This run uses the ASAP7 PDK with modified .lib files. The gates' delay, capacitance and power values were changed, so the results differ from those of the original ASAP7. The other PDK files (.lef, .gds, wire RC) are unchanged.

<file path="config.mk">
export PLATFORM = asap7
export DESIGN_NAME = note_detector
export DESIGN_NICKNAME = d
export VERILOG_FILES = /design/src/rtl/note_pkg.sv /design/src/rtl/note_period_lut.sv /design/src/rtl/note_detector.sv
export SDC_FILE = /design/constraint.sdc
export NUM_CORES = 1
export LEC_CHECK = 0
export BUFFER_PORTS_ARGS = -buffer_cell BUFx2_ASAP7_75t_R
export CORE_ASPECT_RATIO = 0.6
export CORE_MARGIN = 1.2
export CORE_UTILIZATION = 45
export CORNER = WC
export CTS_BUF_LIST = BUFx16f_ASAP7_75t_R
export DETAILED_ROUTE_END_ITERATION = 16
export GPL_ROUTABILITY_DRIVEN = 0
export PLACE_DENSITY = 0.68
export SLEW_MARGIN = 20
export SYNTH_ARGS = -nofsm -noshare
export SYNTH_HDL_FRONTEND = slang
export SYNTH_HIERARCHICAL = 1
export SYNTH_MINIMUM_KEEP_SIZE = 0
export SYNTH_SLANG_ARGS = --single-unit
export WC_NLDM_LIB_FILES = /design/modified/asap7sc7p5t_AO_RVT_SS_nldm_211120.lib /design/modified/asap7sc7p5t_INVBUF_RVT_SS_nldm_220122.lib /design/modified/asap7sc7p5t_OA_RVT_SS_nldm_211120.lib /design/modified/asap7sc7p5t_SIMPLE_RVT_SS_nldm_211120.lib /design/modified/asap7sc7p5t_SEQ_RVT_SS_nldm_220123.lib
</file>
<file path="constraint.sdc">
# times in ps, capacitances in fF
create_clock -name clk -period 914 [get_ports clk]
set_input_delay 91.4 -clock clk [delete_from_list [all_inputs] [get_ports clk]]
set_output_delay 91.4 -clock clk [all_outputs]
set_load 0.5 [all_outputs]
</file>
<file path="src/rtl/note_pkg.sv">
// Shared note definitions: note codes, frequency table and period helpers for the tone path.
// Pure elaboration-time content; no latency and no flow control.
package note_pkg;

  typedef enum logic [3:0] {
    NOTE_NONE = 4'd0,
    NOTE_B4,
    NOTE_C5,
    NOTE_DS5,
    NOTE_E5,
    NOTE_F5,
    NOTE_FS5,
    NOTE_G5,
    NOTE_GS5,
    NOTE_A5,
    NOTE_B5,
    NOTE_C6,
    NOTE_E6,
    NOTE_G6
  } note_e;

  localparam int NUM_NOTES = 13;

  typedef enum logic [1:0] {
    ST_SILENT,
    ST_ACQUIRE,
    ST_LOCKED
  } det_state_e;

  // Integer Hz per note code; the music player's tone table reads the same values.
  function automatic int unsigned note_hz(input logic [3:0] code);
    case (code)
      4'd1:    return 493;
      4'd2:    return 523;
      4'd3:    return 622;
      4'd4:    return 659;
      4'd5:    return 698;
      4'd6:    return 740;
      4'd7:    return 784;
      4'd8:    return 831;
      4'd9:    return 880;
      4'd10:   return 987;
      4'd11:   return 1046;
      4'd12:   return 1318;
      4'd13:   return 1568;
      default: return 0;
    endcase
  endfunction

  function automatic int unsigned note_period(input int unsigned clk_hz, input logic [3:0] code);
    int unsigned hz;
    hz = note_hz(code);
    if (hz == 0) return 0;
    return clk_hz / hz;
  endfunction

  // Toggle interval used by sound_generator to synthesise the square wave.
  function automatic int unsigned note_half_period(input int unsigned clk_hz, input logic [3:0] code);
    return note_period(clk_hz, code) / 2;
  endfunction

endpackage

</file>
<file path="src/rtl/note_period_lut.sv">
// Combinational period -> note code classifier with +/- nom/64 tolerance window per note.
// Zero latency (registered by the parent); no flow control.
module note_period_lut
  import note_pkg::*;
#(
  parameter int unsigned CLK_HZ         = 100_000_000,
  parameter int          PERIOD_W       = 22,
  parameter int unsigned TIMEOUT_CYCLES = 2_097_152
) (
  input  logic [PERIOD_W-1:0] meas,
  output logic [3:0]          code
);

  localparam logic [PERIOD_W-1:0] TIMEOUT = PERIOD_W'(TIMEOUT_CYCLES);

  logic [NUM_NOTES:1] hit;

  for (genvar c = 1; c <= NUM_NOTES; c++) begin : g_code
    localparam int unsigned NOM = note_period(CLK_HZ, 4'(c));
    localparam int unsigned TOL = NOM >> 6;
    localparam logic [PERIOD_W-1:0] LO = PERIOD_W'(NOM - TOL);
    localparam logic [PERIOD_W-1:0] HI = PERIOD_W'(NOM + TOL);
    assign hit[c] = (meas >= LO) && (meas <= HI);
  end

  // Windows never overlap, so at most one hit bit is set.
  always_comb begin
    code = NOTE_NONE;
    if (meas < TIMEOUT) begin
      for (int c = 1; c <= NUM_NOTES; c++) begin
        if (hit[c]) code = 4'(c);
      end
    end
  end

endmodule

</file>
<file path="src/rtl/note_detector.sv">
// Measures the period of an async square wave and decodes it to a song note with hysteresis and silence timeout.
// Latency: tone_in rise -> note/note_change 5 clk; no backpressure, outputs are free-running levels/strobes.
module note_detector
  import note_pkg::*;
#(
  parameter int unsigned CLK_HZ         = 100_000_000,
  parameter int          PERIOD_W       = 22,
  parameter int          STABLE_COUNT   = 3,
  parameter int unsigned TIMEOUT_CYCLES = 2_097_152
) (
  input  logic                clk,
  input  logic                reset,
  input  logic                tone_in,
  output logic [3:0]          note,
  output logic                note_valid,
  output logic                note_change,
  output logic [PERIOD_W-1:0] period
);

  localparam logic [PERIOD_W-1:0] TIMEOUT = PERIOD_W'(TIMEOUT_CYCLES);
  localparam int                  MC_W    = $clog2(STABLE_COUNT + 1);
  localparam logic [MC_W-1:0]     MC_MAX  = MC_W'(STABLE_COUNT);

  logic                sync1, sync2, sync3;
  logic                rise;
  logic [PERIOD_W-1:0] count;
  logic [PERIOD_W-1:0] meas;
  logic                at_timeout;
  logic [3:0]          lut_code;
  logic [3:0]          cand;
  logic                cand_vld;

  det_state_e          state, state_next;
  logic [3:0]          note_next;
  logic                change_next;
  logic [MC_W-1:0]     match_cnt, mc_next;
  logic [3:0]          prev_cand, prev_next;

  assign meas       = count + PERIOD_W'(1);
  assign at_timeout = (count == TIMEOUT);
  assign note_valid = (note != NOTE_NONE);

  note_period_lut #(
    .CLK_HZ        (CLK_HZ),
    .PERIOD_W      (PERIOD_W),
    .TIMEOUT_CYCLES(TIMEOUT_CYCLES)
  ) u_lut (
    .meas(meas),
    .code(lut_code)
  );

  // Input path, period counter and candidate register.
  always_ff @(posedge clk) begin
    if (reset) begin
      sync1    <= 1'b0;
      sync2    <= 1'b0;
      sync3    <= 1'b0;
      rise     <= 1'b0;
      count    <= '0;
      cand     <= NOTE_NONE;
      cand_vld <= 1'b0;
      period   <= '0;
    end else begin
      sync1    <= tone_in;
      sync2    <= sync1;
      sync3    <= sync2;
      rise     <= sync2 & ~sync3;
      cand_vld <= rise && (state != ST_SILENT);
      if (rise) begin
        count <= '0;
      end else if (!at_timeout) begin
        count <= count + PERIOD_W'(1);
      end
      // The first edge out of silence only opens the measurement window.
      if (rise && (state != ST_SILENT)) begin
        period <= meas;
        cand   <= lut_code;
      end
    end
  end

  always_ff @(posedge clk) begin
    if (reset) begin
      state       <= ST_SILENT;
      note        <= NOTE_NONE;
      note_change <= 1'b0;
      match_cnt   <= '0;
      prev_cand   <= NOTE_NONE;
    end else begin
      state       <= state_next;
      note        <= note_next;
      note_change <= change_next;
      match_cnt   <= mc_next;
      prev_cand   <= prev_next;
    end
  end

  always_comb begin
    state_next  = state;
    note_next   = note;
    change_next = 1'b0;
    mc_next     = match_cnt;
    prev_next   = prev_cand;

    // An edge arriving on the timeout cycle takes precedence over silence.
    if (rise) begin
      if (state == ST_SILENT) state_next = ST_ACQUIRE;
    end else if (at_timeout) begin
      state_next  = ST_SILENT;
      note_next   = NOTE_NONE;
      mc_next     = '0;
      change_next = (note != NOTE_NONE);
    end

    if (cand_vld) begin
      if (cand == prev_cand) begin
        mc_next = (match_cnt == MC_MAX) ? MC_MAX : match_cnt + MC_W'(1);
      end else begin
        mc_next   = MC_W'(1);
        prev_next = cand;
      end
      if ((mc_next >= MC_MAX) && (cand != note)) begin
        note_next   = cand;
        change_next = 1'b1;
      end
      state_next = (cand != NOTE_NONE) ? ST_LOCKED : ST_ACQUIRE;
    end
  end

endmodule

</file>
<file path="asap7_excerpts/config.mk">
# Some lines of asap7/config.mk
# A value set with ?= is a default, which the design's own settings replace.
export DONT_USE_CELLS          = *x1p*_ASAP7* *xp*_ASAP7*
export DONT_USE_CELLS          += SDF* ICG*
export MIN_ROUTING_LAYER       ?= M2
export MIN_CLK_ROUTING_LAYER   ?= M4
export MAX_ROUTING_LAYER       ?= M7
</file>
<file path="asap7_excerpts/tech.lef">
# Some lines of asap7/lef/asap7_tech_1x_201209.lef
LAYER M2
  TYPE ROUTING ;
  DIRECTION HORIZONTAL ;
  WIDTH 0.018 ;
  PITCH 0.045 0.036 ;
END M2
LAYER M3
  TYPE ROUTING ;
  DIRECTION VERTICAL ;
  PITCH 0.036 ;
  WIDTH 0.018 ;
END M3
LAYER M4
  TYPE ROUTING ;
  DIRECTION HORIZONTAL ;
  PITCH 0.048 ;
  WIDTH 0.024 ;
END M4
LAYER M5
  TYPE ROUTING ;
  DIRECTION VERTICAL ;
  PITCH 0.048 ;
  WIDTH 0.024 ;
END M5
LAYER M6
  TYPE ROUTING ;
  DIRECTION HORIZONTAL ;
  PITCH 0.064 ;
  WIDTH 0.032 ;
END M6
LAYER M7
  TYPE ROUTING ;
  DIRECTION VERTICAL ;
  PITCH 0.064 ;
  WIDTH 0.032 ;
  TYPE ROUTING ;
  DIRECTION VERTICAL ;
END M7
# Some lines of asap7/lef/asap7sc7p5t_28_R_1x_220121a.lef
SITE asap7sc7p5t
  CLASS CORE ;
  SIZE 0.054 BY 0.270 ;
END asap7sc7p5t
</file>
<file path="asap7_excerpts/setRC.tcl">
# Some lines of asap7/setRC.tcl
# kohm/um and fF/um, for estimates until the routed wires are extracted.
set_layer_rc -layer M2 -resistance 4.62311E-02 -capacitance 1.84542E-01
set_layer_rc -layer M3 -resistance 3.63251E-02 -capacitance 1.53955E-01
set_layer_rc -layer M4 -resistance 2.03083E-02 -capacitance 1.89434E-01
set_layer_rc -layer M5 -resistance 1.93005E-02 -capacitance 1.71593E-01
set_layer_rc -layer M6 -resistance 1.18619E-02 -capacitance 1.76146E-01
set_layer_rc -layer M7 -resistance 1.25311E-02 -capacitance 1.47030E-01
set_wire_rc -signal -resistance 3.23151E-02 -capacitance 1.73323E-01
set_wire_rc -clock -resistance 5.13971E-02 -capacitance 1.44549E-01
</file>
<file path="asap7_excerpts/modified/cells.lib">
/* modified .lib: these are not the original PDK's values */
/* An excerpt, not the whole library; the values are the modified ones that the flow read. It holds,
   for a selection of cell families, the type with the most total area after synthesis of the first
   run. It also covers part of the worst setup path after synthesis of the first run. Delay tables
   are given for some arcs of that path, cut to the rows and columns near its slews and loads. Where
   several tables fit an arc's edges, the slowest sets its delay; tables that set no delay on this
   path are left out. Further tables are examples, with their first few index points only. All files
   have the units and conditions of the first. Everything else is left out. */
/* /design/modified/asap7sc7p5t_AO_RVT_SS_nldm_211120.lib (modified) */
library (asap7sc7p5t_AO_RVT_SS_nldm_211120) {
  delay_model : table_lookup;
  capacitive_load_unit (1,ff);
  leakage_power_unit : "1pW";
  time_unit : "1ps";
  voltage_unit : "1V";
  nom_voltage : 0.63;
  lu_table_template (delay_template_7x7_x1) {
    variable_1 : input_net_transition;
    variable_2 : total_output_net_capacitance;
  }
  cell (AO21x1_ASAP7_75t_R) {
    area : 0.08748;
    leakage_power () {
      value : 1021.16;
    }
    pin (Y) {
      direction : output;
      function : "(A1 * A2) + (B)";
      max_capacitance : 46.08;
      timing () {
        related_pin : "A2";
        timing_sense : positive_unate;
        timing_type : combinational;
        cell_fall (delay_template_7x7_x1) {
          index_1 ("10, 20, 40, 80");
          index_2 ("0.72, 1.44, 2.88");
          values ( \
            "33.9873, 39.215, 48.2044", \
            "37.2796, 42.495, 51.5078", \
            "43.8355, 48.9818, 58.0181", \
            "52.7789, 58.3403, 67.737" \
          );
        }
      }
    }
    pin (A1) {
      direction : input;
      capacitance : 0.612262;
    }
    pin (A2) {
      direction : input;
      capacitance : 0.62862;
    }
    pin (B) {
      direction : input;
      capacitance : 0.629678;
    }
  }
}
/* /design/modified/asap7sc7p5t_INVBUF_RVT_SS_nldm_220122.lib (modified) */
library (asap7sc7p5t_INVBUF_RVT_SS_nldm_211120) {
  lu_table_template (delay_template_7x7_x1) {
    variable_1 : input_net_transition;
    variable_2 : total_output_net_capacitance;
  }
  cell (BUFx2_ASAP7_75t_R) {
    area : 0.0729;
    leakage_power () {
      value : 1565.3;
    }
    pin (Y) {
      direction : output;
      function : "A";
      max_capacitance : 92.16;
    }
    pin (A) {
      direction : input;
      capacitance : 0.481175;
    }
  }
  cell (BUFx6f_ASAP7_75t_R) {
    area : 0.1458;
    pin (Y) {
      direction : output;
      function : "A";
      max_capacitance : 184.32;
      timing () {
        related_pin : "A";
        timing_sense : positive_unate;
        timing_type : combinational;
        cell_fall (delay_template_7x7_x1) {
          index_1 ("5, 10, 20, 40");
          index_2 ("2.88, 5.76, 11.52");
          values ( \
            "26.0125, 29.7664, 36.0188", \
            "28.1109, 31.7938, 37.9917", \
            "31.9771, 35.7337, 42.0003", \
            "39.6146, 43.3968, 49.6305" \
          );
        }
      }
    }
    pin (A) {
      direction : input;
      capacitance : 1.06328;
    }
  }
  cell (INVx1_ASAP7_75t_R) {
    area : 0.04374;
    leakage_power () {
      value : 777.874;
    }
    pin (Y) {
      direction : output;
      function : "!A";
      max_capacitance : 46.08;
      timing () {
        related_pin : "A";
        timing_sense : negative_unate;
        timing_type : combinational;
        cell_rise (delay_template_7x7_x1) {
          index_1 ("5, 10, 20");
          index_2 ("0.72, 1.44, 2.88");
          values ( \
            "11.3271, 16.6706, 27.2217", \
            "13.3443, 18.7246, 29.2879", \
            "17.3394, 22.8328, 33.4198" \
          );
        }
      }
    }
    pin (A) {
      direction : input;
      capacitance : 0.596129;
    }
  }
}
/* /design/modified/asap7sc7p5t_OA_RVT_SS_nldm_211120.lib (modified) */
library (asap7sc7p5t_OA_RVT_SS_nldm_211120) {
  lu_table_template (delay_template_7x7_x1) {
    variable_1 : input_net_transition;
    variable_2 : total_output_net_capacitance;
  }
  cell (OA211x2_ASAP7_75t_R) {
    area : 0.11664;
    leakage_power () {
      value : 2424.3;
    }
    pin (Y) {
      direction : output;
      function : "(A1 * B * C) + (A2 * B * C)";
      max_capacitance : 92.16;
      timing () {
        related_pin : "B";
        timing_sense : positive_unate;
        timing_type : combinational;
        when : "(A1 * A2 * C)";
        cell_fall (delay_template_7x7_x1) {
          index_1 ("5, 10");
          index_2 ("1.44, 2.88, 5.76");
          values ( \
            "41.0868, 45.9291, 53.558", \
            "42.4077, 47.2635, 54.8936" \
          );
        }
      }
    }
    pin (A1) {
      direction : input;
      capacitance : 0.484194;
    }
    pin (A2) {
      direction : input;
      capacitance : 0.515101;
    }
    pin (B) {
      direction : input;
      capacitance : 0.390488;
    }
    pin (C) {
      direction : input;
      capacitance : 0.401417;
    }
  }
}
/* /design/modified/asap7sc7p5t_SIMPLE_RVT_SS_nldm_211120.lib (modified) */
library (asap7sc7p5t_SIMPLE_RVT_SS_nldm_211120) {
  lu_table_template (delay_template_7x7_x1) {
    variable_1 : input_net_transition;
    variable_2 : total_output_net_capacitance;
  }
  power_lut_template (power_template_7x7_x1) {
    variable_1 : input_transition_time;
    variable_2 : total_output_net_capacitance;
  }
  cell (AND2x2_ASAP7_75t_R) {
    area : 0.08748;
    leakage_power () {
      value : 2122.95;
    }
    pin (Y) {
      direction : output;
      function : "(A * B)";
      max_capacitance : 92.16;
      timing () {
        related_pin : "B";
        timing_sense : positive_unate;
        timing_type : combinational;
        cell_fall (delay_template_7x7_x1) {
          index_1 ("5, 10, 20");
          index_2 ("1.44, 2.88, 5.76");
          values ( \
            "29.0495, 33.8567, 41.9375", \
            "30.7361, 35.5333, 43.6526", \
            "34.3828, 39.1776, 47.3155" \
          );
        }
      }
      internal_power () {
        related_pin : "B";
        rise_power (power_template_7x7_x1) {
          index_1 ("5, 10");
          index_2 ("1.44, 2.88");
          values ( \
            "0.108301, 0.11302", \
            "0.106977, 0.111383" \
          );
        }
      }
    }
    pin (A) {
      direction : input;
      capacitance : 0.460921;
    }
    pin (B) {
      direction : input;
      capacitance : 0.5051;
    }
  }
  cell (NAND2x1_ASAP7_75t_R) {
    area : 0.08748;
    leakage_power () {
      value : 693.532;
    }
    pin (Y) {
      direction : output;
      function : "(!A) + (!B)";
      max_capacitance : 46.08;
      timing () {
        related_pin : "A";
        timing_sense : negative_unate;
        timing_type : combinational;
        cell_rise (delay_template_7x7_x1) {
          index_1 ("5, 10, 20");
          index_2 ("0.72, 1.44, 2.88");
          values ( \
            "12.2279, 16.1052, 23.6965", \
            "13.5711, 17.4817, 25.1044", \
            "16.461, 20.3478, 27.9708" \
          );
        }
      }
    }
    pin (A) {
      direction : input;
      capacitance : 0.860156;
    }
    pin (B) {
      direction : input;
      capacitance : 0.859733;
    }
  }
  cell (NOR2x1_ASAP7_75t_R) {
    area : 0.08748;
    leakage_power () {
      value : 1420.16;
    }
    pin (Y) {
      direction : output;
      function : "(!A * !B)";
      max_capacitance : 46.08;
      timing () {
        related_pin : "A";
        timing_sense : negative_unate;
        timing_type : combinational;
        cell_rise (delay_template_7x7_x1) {
          index_1 ("5, 10");
          index_2 ("0.72, 1.44");
          values ( \
            "16.1759, 21.57", \
            "18.0691, 23.5032" \
          );
        }
      }
    }
    pin (A) {
      direction : input;
      capacitance : 1.15645;
    }
    pin (B) {
      direction : input;
      capacitance : 1.17545;
    }
  }
  cell (OR3x1_ASAP7_75t_R) {
    area : 0.08748;
    leakage_power () {
      value : 1141.65;
    }
    pin (Y) {
      direction : output;
      function : "(A) + (B) + (C)";
      max_capacitance : 46.08;
      internal_power () {
        related_pin : "C";
        rise_power (power_template_7x7_x1) {
          index_1 ("5, 10");
          index_2 ("0.72, 1.44, 2.88");
          values ( \
            "0.0464613, 0.0481278, 0.0494422", \
            "0.0455327, 0.0471996, 0.0486025" \
          );
        }
      }
    }
    pin (A) {
      direction : input;
      capacitance : 0.52172;
    }
    pin (B) {
      direction : input;
      capacitance : 0.485358;
    }
    pin (C) {
      direction : input;
      capacitance : 0.485853;
    }
  }
  cell (OR3x2_ASAP7_75t_R) {
    area : 0.10206;
    pin (Y) {
      direction : output;
      function : "(A) + (B) + (C)";
      max_capacitance : 92.16;
      timing () {
        related_pin : "B";
        timing_sense : positive_unate;
        timing_type : combinational;
        cell_fall (delay_template_7x7_x1) {
          index_1 ("10, 20");
          index_2 ("1.44, 2.88, 5.76");
          values ( \
            "39.5722, 44.2703, 51.6883", \
            "41.1373, 45.8247, 53.2366" \
          );
        }
      }
    }
    pin (A) {
      direction : input;
      capacitance : 0.522253;
    }
    pin (B) {
      direction : input;
      capacitance : 0.483322;
    }
    pin (C) {
      direction : input;
      capacitance : 0.511381;
    }
  }
  cell (XOR2x2_ASAP7_75t_R) {
    area : 0.16038;
    leakage_power () {
      value : 3456.11;
    }
    pin (Y) {
      direction : output;
      function : "(A * !B) + (!A * B)";
      max_capacitance : 92.16;
      timing () {
        related_pin : "A";
        timing_sense : positive_unate;
        timing_type : combinational;
        when : "!B";
        cell_rise (delay_template_7x7_x1) {
          index_1 ("5, 10");
          index_2 ("1.44, 2.88");
          values ( \
            "42.4395, 50.2838", \
            "44.3109, 52.1384" \
          );
        }
      }
    }
    pin (A) {
      direction : input;
      capacitance : 0.804892;
    }
    pin (B) {
      direction : input;
      capacitance : 0.856098;
    }
  }
}
/* /design/modified/asap7sc7p5t_SEQ_RVT_SS_nldm_220123.lib (modified) */
library (asap7sc7p5t_SEQ_RVT_SS_nldm_220123) {
  lu_table_template (delay_template_7x7) {
    variable_1 : input_net_transition;
    variable_2 : total_output_net_capacitance;
  }
  power_lut_template (passive_power_template_7x1) {
    variable_1 : input_transition_time;
  }
  cell (DFFHQNx1_ASAP7_75t_R) {
    area : 0.2916;
    leakage_power () {
      value : 3935.3;
    }
    pin (QN) {
      direction : output;
      function : "IQN";
      max_capacitance : 46.08;
      timing () {
        related_pin : "CLK";
        timing_sense : non_unate;
        timing_type : rising_edge;
        cell_fall (delay_template_7x7) {
          index_1 ("5, 10");
          index_2 ("5.76, 11.52, 23.04");
          values ( \
            "87.4952, 112.454, 158.115", \
            "88.9568, 113.912, 159.566" \
          );
        }
      }
    }
    pin (CLK) {
      direction : input;
      capacitance : 0.424306;
      internal_power () {
        when : "(!D * !QN)";
        fall_power (passive_power_template_7x1) {
          index_1 ("5, 10, 20");
          values ( \
            "0.293346, 0.291979, 0.289316" \
          );
        }
      }
    }
    pin (D) {
      direction : input;
      capacitance : 0.49849;
    }
    ff (IQN,IQNN) {
      clocked_on : "CLK";
      next_state : "!D";
    }
  }
}
</file>
(results with the modified .lib)
# Cells and area after synthesis of the first run, for the excerpt's cell types
[synth_cell_usage]
columns = ["cell_type", "count", "area_um2"]
rows = [
  ["DFFHQNx1", 66, 19.246],
  ["AND2x2", 51, 4.461],
  ["OR3x1", 44, 3.849],
  ["OA211x2", 25, 2.916],
  ["INVx1", 64, 2.799],
  ["XOR2x2", 16, 2.566],
  ["BUFx2", 35, 2.552],
  ["AO21x1", 19, 1.662],
  ["NAND2x1", 19, 1.662],
  ["NOR2x1", 18, 1.575],
  ["BUFx6f", 4, 0.583],
  ["OR3x2", 1, 0.102],
  ["other types (27)", 201, 22.628],
  ["all cells", 563, 66.601],
]

# Cell delays on the worst setup path before layout of the first run
# Ideal clock, no wire load.
[synth_launch]
path_kind = "reg2reg"
launch_clk_at_ps = 0.0
[synth_path_arcs]
columns = ["cell_type", "pins", "edge_in_out", "input_transition_ps", "fanout", "load_cap_fF", "cell_delay_ps"]
rows = [
  ["DFFHQNx1", "CLK to QN", "rise to fall", 0.0, 14, 8.33, 97.2],
  ["OR5x1", "A to Y", "fall to fall", 84.0, 1, 1.06, 57.5],
  ["BUFx6f", "A to Y", "fall to fall", 22.5, 6, 4.43, 35.0],
  ["OR3x1", "A to Y", "fall to fall", 16.6, 1, 1.06, 32.9],
  ["BUFx6f", "A to Y", "fall to fall", 16.3, 9, 6.36, 34.9],
  ["OR3x2", "B to Y", "fall to fall", 20.0, 5, 3.23, 46.7],
  ["OR3x1", "C to Y", "fall to fall", 23.8, 3, 1.47, 38.5],
  ["AND2x2", "B to Y", "fall to fall", 19.4, 2, 0.89, 32.4],
  ["OR5x1", "D to Y", "fall to fall", 13.2, 1, 1.06, 54.5],
  ["BUFx6f", "A to Y", "fall to fall", 21.9, 7, 4.15, 34.4],
  ["AO21x1", "B to Y", "fall to fall", 16.0, 3, 1.58, 44.9],
  ["OR4x1", "D to Y", "fall to fall", 26.9, 1, 0.51, 43.0],
  ["AO32x1", "A3 to Y", "fall to fall", 14.7, 1, 0.63, 53.0],
  ["AO21x1", "A2 to Y", "fall to fall", 20.3, 2, 0.90, 38.6],
  ["OR5x1", "D to Y", "fall to fall", 19.4, 1, 1.06, 55.4],
  ["BUFx6f", "A to Y", "fall to fall", 21.9, 1, 0.45, 29.5],
  ["OR2x2", "A to Y", "fall to fall", 9.2, 1, 0.39, 24.0],
  ["OA211x2", "B to Y", "fall to fall", 9.2, 1, 0.49, 39.0],
]
[synth_path_end]
arrival_ps = 791.4
t_required_ps = 906.3
path_slack_ps = 114.9

(results with the modified .lib)
==> results.yml, run 1 <==
routing:
  via_count: 5429
  drtIter0Drc: 157
  wl_um: 1625
  firstDrtPassIters: 4
  wl_per_cell_um: 2.539
  drt.antenna.violating_nets: 0
  drc: 0
  viasPerCell: 8.483
global_routing:
  grt_max_degree: 33
  first_global_vias: 4631
  overflow: 0
  grtUsageTotal_pct: 9.154
  grt_pass1_wl_um: 2475
die:
  die_w_um: 18.11
  ios: 31
  core_region_area_sq_um: 143.8
  num_rows: 34
  die_h_um: 11.82
  initial_core_util_pct: 46.33
  dieArea_sq_um: 214.1
placed_design:
  place_area_sq_um: 67.65
  dp_hpwl_um: 1198
  port_buffers: 30
  dp_cells: 622
clocking:
  h-tree-depth: 3
  cts_resized: 0
  path_clk_slew_ps: 18
  worstSkewPairLatency_ps: 73
  hold_buffers: 0
  cts_tree: "built"
  cts_setup_buffers: 0
  clock-root-buffer: "BUFx16f"
  clock_path_buffers: 2
  cts_buffers: 9
  cts_sinks: 66
yosys:
  syn_area_per_cell_sq_um: 0.1183
  syn_inst: 563
  synth-seq-cells: 66
  syn_nets: 566
  syn_area_sq_um: 66.60
  yosys_warnings: 33
  synth_cell_types: 39
  synth-seq-area-share_pct: 28.90
worst_setup_path:
  crit_type: "register to register"
  endpoint_kind: "register"
  cp.arrival_ps: 843
  start_kind: "register"
  cp.required_ps: 978
  crit_fanout: 15
sta:
  worst_slew_pin_slew_ps: 200.6
  finalSetupViolations: 0
  finalCriticalPeriod_ps: 779.1
  slew_headroom_pct: 37.30
  finalHoldViolCount: 0
  slew_violations: 0
  final.period_utilization_pct: 85.25
  fin_tns_setup_ps: 0
  timing.fmax_ghz: 1.283
  hold_ws_ps: 55.28
  skew_ps: 6.157
  rsz0062_at_grt: "no"
finish:
  design_area_sq_um: 71.54
  diodes: 0
  nFillCells: 707
  multi_input_area_sq_um: 41.17
  area_growth_pct: 7.422
  layout-drive-gt1-share_pct: 34.27
  finalNonFillerCells: 640
  num-nets-final: 570
  register_area_sq_um: 19.25
pwr:
  finalPower_mw: 0.1200
  power_frac_seq_pct: 37.6
  swShare_pct: 30.14
  internal_power_mw: 0.08280
  power-per-cell-area_nw_per_um2: 1678
  power_switching_mw: 0.03618
  clkPwrFrac_pct: 56.1
  p_comb_share_pct: 6.3
  peakVddDrop_uv: 1081
  p_leak_nw: 1062
worst_hold_path:
  min-delay-path-class: "input pin to register"
status:
  status: "completed"
run:
  drv_cap: 0
cells in the final DEF, fill, tap and decap left out, types with 2 or more instances in the layout:
master / Yosys / final
OR2x2: 24 / 24
AO32x1: 7 / 7
AND4x1: 21 / 21
AND2x2: 51 / 51
OR4x1: 29 / 29
OAI21x1: 19 / 19
AO211x2: 3 / 3
XOR2x2: 16 / 16
DFFHQNx1: 66 / 66
AOI21x1: 7 / 7
BUFx3: 3 / 3
AO221x1: 3 / 3
OA211x2: 25 / 25
AO21x1: 19 / 18
INVx3: 0 / 2
OR5x1: 16 / 16
BUFx4f: 0 / 2
AO22x2: 2 / 2
XNOR2x2: 5 / 5
NAND2x1: 19 / 19
AND5x1: 10 / 10
AND3x1: 21 / 21
OR4x2: 2 / 2
OA21x2: 12 / 12
XNOR2x1: 2 / 2
AOI211x1: 2 / 2
BUFx16f: 0 / 10
INVx1: 64 / 65
NOR2x1: 18 / 18
INVx5: 0 / 2
OR3x1: 44 / 44
BUFx2: 35 / 30
AO22x1: 5 / 5
worst max-delay path, cell delays in order, from the launching register on:
cell and delay (ps):
DFFHQNx1 82, OR5x1 77, OR3x1 67, OR3x2 56
XOR2x2 79, OR4x1 74, NOR3x1 79, AND4x1 39
AO32x1 52, AO21x1 41, OR5x1 52, OR2x2 26
OA211x2 40
power groups by stage:
stage          Clock [mW]  Sequential [mW]  Combinational [mW]
4_1_cts            0.0677           0.0451             0.00730
3_5_place_dp            0           0.0463             0.00727
2_1_floorplan           0           0.0464             0.00607
5_1_grt            0.0702           0.0451             0.00787
3_3_place_gp            0           0.0462             0.00730
6_report           0.0674           0.0451             0.00758
per-layer routing:
| layer | wire (um) | global-route usage [%] | up-vias |
|---|---|---|---|
| M4 | 296 | 5.733 | 36 |
| M2 | 664 | 23.87 | 2851 |
| M7 | 0 | 0 | - |
| M6 | 2 | 0 | 0 |
| M5 | 21 | 1.449 | 6 |
| M1 | - | - | 2016 |
| M3 | 640 | 14.15 | 520 |
Yosys cell counts:
cell type | number | area share [%]
DFFHQNx1 | 66 | 29
INVx1 | 64 | 4.2
AND2x2 | 51 | 6.7
OR3x1 | 44 | 5.8
BUFx2 | 35 | 3.8
OR4x1 | 29 | 4.4
OA211x2 | 25 | 4.4
OR2x2 | 24 | 3.2
AND3x1 | 21 | 2.8
AND4x1 | 21 | 3.2
AO21x1 | 19 | 2.5
NAND2x1 | 19 | 2.5
OAI21x1 | 19 | 3.3
NOR2x1 | 18 | 2.4
OR5x1 | 16 | 2.8
XOR2x2 | 16 | 3.9
OA21x2 | 12 | 1.8
AND5x1 | 10 | 1.8
AO32x1 | 7 | 1.2
AOI21x1 | 7 | 1.2
AO22x1 | 5 | 0.99
XNOR2x2 | 5 | 1.2
BUFx6f | 4 | 0.88
AO211x2 | 3 | 1.1
AO221x1 | 3 | 0.66
BUFx3 | 3 | 0.39
AO22x2 | 2 | 0.44
AOI211x1 | 2 | 0.53
OR4x2 | 2 | 0.35
XNOR2x1 | 2 | 0.53
AND4x2 | 1 | 0.18
AO31x2 | 1 | 0.35
AOI221x1 | 1 | 0.31
AOI22x1 | 1 | 0.22
NAND3x1 | 1 | 0.24
NOR3x1 | 1 | 0.24
OA221x2 | 1 | 0.35
OA22x2 | 1 | 0.22
OR3x2 | 1 | 0.15
per-stage QoR:
step                      setup WS (ps)  util, %
after floorplan                   114.9        -
after global placement            164.0    47.06
after detailed placement          157.9    47.06
after CTS                         148.1    49.60
after global routing              119.5    49.77
final                             134.9    49.77
state kept, by name, indices dropped and copies added (netlist names):
signal / cells
count: 22
period: 22
cand: 4
note: 4
prev_cand: 4
match_cnt: 2
state: 2
cand_vld: 1
note_change: 1
rise: 1
sync1: 1
sync2: 1
sync3: 1
area by class of cell:
class	count	area share, %
Clock buffer	10	4.483
Tap cell	68	2.772
Sequential cell	66	26.90
Inverter	64	3.913
Timing Repair Buffer	35	3.750
Multi-Input combinational cell	391	57.55
Clock inverter	6	0.6318
worst paths after layout:
kind | to | from | slack [ps] | depth (start not counted)
min reg2reg | sync2$_SDFF_PP0_ | sync1$_SDFF_PP0_ | 65 | 1
min | sync1$_SDFF_PP0_ | tone_in | 55 | 2
max | cand[2]$_SDFFE_PP0P_ | count[1]$_SDFFE_PP0N_ | 135 | 12
max reg2reg | cand[2]$_SDFFE_PP0P_ | count[1]$_SDFFE_PP0N_ | 135 | 12
logic make-up (layout without fill, tap and decap cells):
family	count (synthesis)	count (layout)	synth area share, %
buf+inv	106	115	9.304
simple gates	259	259	36.62
compound gates	109	109	19.59
flops	66	66	28.90
xor+xnor	23	23	5.582
Note: power is estimated with default switching activity, not from simulation.
==> run 2, diff against run 1 <==
==> constraint.sdc (replaced) <==
# times in ps, capacitances in fF
create_clock -name clk -period 940 [get_ports clk]
set_input_delay 94 -clock clk [delete_from_list [all_inputs] [get_ports clk]]
set_output_delay 94 -clock clk [all_outputs]
set_load 0.5 [all_outputs]
(results with the modified .lib)
==> results.yml, run 2 (synthesis gave the netlist of run 1 again) <==
sta:
  timing.fmax_ghz: 1.232
  finalHoldViolCount: 0
  finalSetupViolations: 0
  finalCriticalPeriod_ps: 811.4
  skew_ps: 5.742
  worst_slew_pin_slew_ps: 198.9
  slew_violations: 0
  slew_headroom_pct: 37.83
  hold_ws_ps: 59.18
  fin_tns_setup_ps: 0
  final.period_utilization_pct: 86.32
  setup_ws_ps: 128.6
  rsz0062_at_grt: "no"
finish:
  diodes: 0
  final_cell_mix: "DFFHQNx1, INVx1, AND2x2, OR3x1, BUFx2"
  num-nets-final: 569
  nFillCells: 675
  multi_input_area_sq_um: 41.17
  area_growth_pct: 7.597
  top_regs: "count x22, period x22"
  register_area_sq_um: 19.25
  layout-drive-gt1-share_pct: 34.21
  final_common_cell: "DFFHQNx1"
die:
  die_h_um: 11.82
  core_region_area_sq_um: 143.8
  num_rows: 34
  ios: 31
  dieArea_sq_um: 214.1
  initial_core_util_pct: 46.33
  die_w_um: 18.11
placed_design:
  port_buffers: 30
  post-place-ws_ps: 147.7
  dp_hpwl_um: 1171
clocking:
  clock-root-buffer: "BUFx16f"
  clock_path_buffers: 2
  worstSkewPairLatency_ps: 72
  path_clk_slew_ps: 17
  cts_setup_buffers: 0
  cts_resized: 0
  cts_buffers: 9
  cts_sinks: 66
  hold_buffers: 0
  cts_tree: "built"
  h-tree-depth: 3
worst_hold_path:
  min-delay-path-class: "input pin to register"
status:
  status: "completed"
global_routing:
  grt_pass1_wl_um: 2420
  grtUsageTotal_pct: 8.886
  overflow: 0
  first_global_vias: 4646
  grt_max_degree: 33
pwr:
  internal_power_mw: 0.08354
  clkPwrFrac_pct: 57.4
  p_leak_nw: 1065
  peakVddDrop_uv: 1072
  swShare_pct: 29.33
  finalPower_mw: 0.1197
  p_comb_share_pct: 5.8
  power_frac_seq_pct: 36.9
  power-per-cell-area_nw_per_um2: 1671
  power_switching_mw: 0.03511
routing:
  wl_m3_um: 660
  drc: 0
  wl_m2_um: 621
  viasPerCell: 8.458
  via_count: 5396
  wl_m4_um: 285
  wl_per_cell_um: 2.491
  drt.antenna.violating_nets: 0
  drtIter0Drc: 141
  firstDrtPassIters: 6
  wl_um: 1589
worst_setup_path:
  crit_type: "register to register"
  crit_fanout: 15
  endpoint_kind: "register"
  cp.arrival_ps: 876
  cp.required_ps: 1004
  start_kind: "register"
  reg2reg_setup_slack_ps: 129
run:
  drv_cap: 0
## run 2: per-stage QoR
stage | utilization, % | std cells | instance area (sq um)
floorplan | - | 563 | 66.60
global placement | 47.00 | 621 | 67.56
detailed placement | 47.00 | 621 | 67.56
CTS | 49.69 | 636 | 71.43
global route | 49.85 | 638 | 71.66
finish | 49.85 | 638 | 71.66
## run 2: critical path, stage by stage (launching register included)
cell	delay [ps]
DFFHQNx1	108
OR5x1	80
OR3x1	69
OR3x2	58
XOR2x2	79
OR4x1	74
NOR3x1	80
AND4x1	39
AO32x1	52
AO21x1	40
OR5x1	52
OR2x2	26
OA211x2	40
## run 2: path summary, 6_finish.rpt
check                         from                    to  cells past startpoint
max reg2reg  count[0]$_SDFFE_PP0N_  cand[2]$_SDFFE_PP0P_                     12
max          count[0]$_SDFFE_PP0N_  cand[2]$_SDFFE_PP0P_                     12
min                        tone_in      sync1$_SDFF_PP0_                      2
min reg2reg       sync1$_SDFF_PP0_      sync2$_SDFF_PP0_                      1
## run 2: power groups by stage
| stage | clock [mW] | sequential, mW | combinational, mW |
|---|---|---|---|
| finish | 0.0687 | 0.0441 | 0.00690 |
| global route | 0.0712 | 0.0441 | 0.00720 |
| CTS | 0.0689 | 0.0441 | 0.00664 |
| detailed placement | 0 | 0.0453 | 0.00663 |
| global placement | 0 | 0.0453 | 0.00671 |
| floorplan | 0 | 0.0451 | 0.00592 |
## run 2: layer usage
metal / vias up / GRT usage [%]
M1: 2013 / -
M2: 2835 / 22.93
M3: 504 / 14.34
M4: 42 / 5.128
M5: 2 / 1.351
M6: 0 / 0
M7: - / 0
## run 2: cell type report
| class | instances | share of cell area [%] |
|---|---|---|
| timing repair buffer | 34 | 3.622 |
| clock inverter | 4 | 0.4680 |
| tap | 68 | 2.767 |
| inverter | 64 | 3.906 |
| sequential | 66 | 26.86 |
| multi-input combinational | 391 | 57.46 |
| clock buffer | 11 | 4.924 |
==> run 3, diff against run 2 <==
--- a/config.mk
+++ b/config.mk
@@ -14,6 +14,7 @@
 export DETAILED_ROUTE_END_ITERATION = 16
 export GPL_ROUTABILITY_DRIVEN = 0
 export PLACE_DENSITY = 0.68
+export RECOVER_POWER = 25
 export SLEW_MARGIN = 20
 export SYNTH_ARGS = -nofsm -noshare
 export SYNTH_HDL_FRONTEND = slang
(results with the modified .lib)
==> results.yml, run 3 (synthesis gave the netlist of run 1 again) <==
pwr:
  finalPower_mw: 0.1197
  p_leak_nw: 1065
  power-per-cell-area_nw_per_um2: 1670
  peakVddDrop_uv: 1072
clocking:
  hold_buffers: 0
  worstSkewPairLatency_ps: 72
  h-tree-depth: 3
  clock-root-buffer: "BUFx16f"
  cts_sinks: 66
  cts_buffers: 9
  cts_setup_buffers: 0
  cts_resized: 0
  clock_path_buffers: 2
  path_clk_slew_ps: 17
  cts_tree: "built"
finish:
  diodes: 0
  final_common_cell: "DFFHQNx1"
  layout-drive-gt1-share_pct: 34.21
  final_cell_mix: "DFFHQNx1, INVx1, AND2x2, OR3x1, BUFx2"
  area_growth_pct: 7.575
  num-nets-final: 569
  nFillCells: 676
  design_area_sq_um: 71.65
  finalNonFillerCells: 638
  top_regs: "count x22, period x22"
routing:
  wl_m2_um: 622
  viasPerCell: 8.459
  wl_m3_um: 662
  firstDrtPassIters: 6
  wl_um: 1590
  drc: 0
  wl_per_cell_um: 2.492
  via_count: 5397
  drt.antenna.violating_nets: 0
  wl_m4_um: 283
  drtIter0Drc: 141
worst_setup_path:
  crit_fanout: 15
  cp.arrival_ps: 876
  crit_type: "register to register"
  r2r-start: "count[0]$_SDFFE_PP0N_"
  critPathLaunch: "count[0]$_SDFFE_PP0N_"
  start_kind: "register"
  endpoint_kind: "register"
  cp.required_ps: 1004
global_routing:
  overflow: 0
  grt_pass1_wl_um: 2420
  first_global_vias: 4646
  grt_max_degree: 33
  grtUsageTotal_pct: 8.886
run:
  drv_cap: 0
sta:
  finalHoldViolCount: 0
  final.period_utilization_pct: 86.32
  fin_tns_setup_ps: 0
  finalSetupViolations: 0
  timing.fmax_ghz: 1.232
  setup_ws_ps: 128.6
  slew_violations: 0
  skew_ps: 5.746
  worst_slew_pin_slew_ps: 249.9
  finalCriticalPeriod_ps: 811.4
  slew_headroom_pct: 21.91
  rsz0062_at_grt: "no"
die:
  die_w_um: 18.11
  die_h_um: 11.82
  core_region_area_sq_um: 143.8
  dieArea_sq_um: 214.1
  ios: 31
  initial_core_util_pct: 46.33
  num_rows: 34
status:
  status: "completed"
placed_design:
  place_area_sq_um: 67.56
  post-place-ws_ps: 147.7
  dp_hpwl_um: 1171
  dp_cells: 621
  port_buffers: 30
worst_hold_path:
  min-delay-path-class: "input pin to register"
  hp-start: "tone_in"
run 3: cell count changes in the layout (fill, tap and decap cells not counted):
cell,change
BUFx2,+1
BUFx3,-1
run 3: where the power goes:
part,switching [mW],total (mW),internal (mW)
Clock,0.0301,0.0687,0.0385
Combinational,0.00424,0.00688,0.00186
Sequential,0.000705,0.0441,0.0432
run 3: final timing paths:
| kind | slack (ps) | to | depth (start not counted) |
|---|---|---|---|
| worst max-delay path | 129 | cand[2]$_SDFFE_PP0P_ | 12 |
| worst min-delay path | 59 | sync1$_SDFF_PP0_ | 2 |
| worst max register to register | 129 | cand[2]$_SDFFE_PP0P_ | 12 |
| worst min register to register | 65 | sync2$_SDFF_PP0_ | 1 |
run 3: layout make-up:
class	instances	area, sq um	area share [%]
multi-input cells	391	41.17	57.47
flip-flops and latches	66	19.25	26.86
clock buffers	11	3.528	4.925
inverters	64	2.799	3.907
repair buffers	34	2.581	3.602
well taps	68	1.983	2.768
clock inverters	4	0.3353	0.4681
run 3: through the flow:
step	utilization (%)	hold slack, ps
after floorplan	-	64.00
after global placement	47.00	64.94
after detailed placement	47.00	65.18
after CTS	49.69	58.25
after global routing	49.84	57.74
final	49.84	59.18
run 3: critical path: stages, from the launching register on:
cell and delay [ps]:
DFFHQNx1 108, OR5x1 80, OR3x1 69, OR3x2 58
XOR2x2 79, OR4x1 74, NOR3x1 80, AND4x1 39
AO32x1 52, AO21x1 40, OR5x1 52, OR2x2 26
OA211x2 40
run 3: metal layers:
metal | GRT usage (%) | vias up
M1 | - | 2013
M2 | 22.93 | 2837
M3 | 14.34 | 503
M4 | 5.128 | 42
M5 | 1.351 | 2
M6 | 0 | 0
M7 | 0 | -
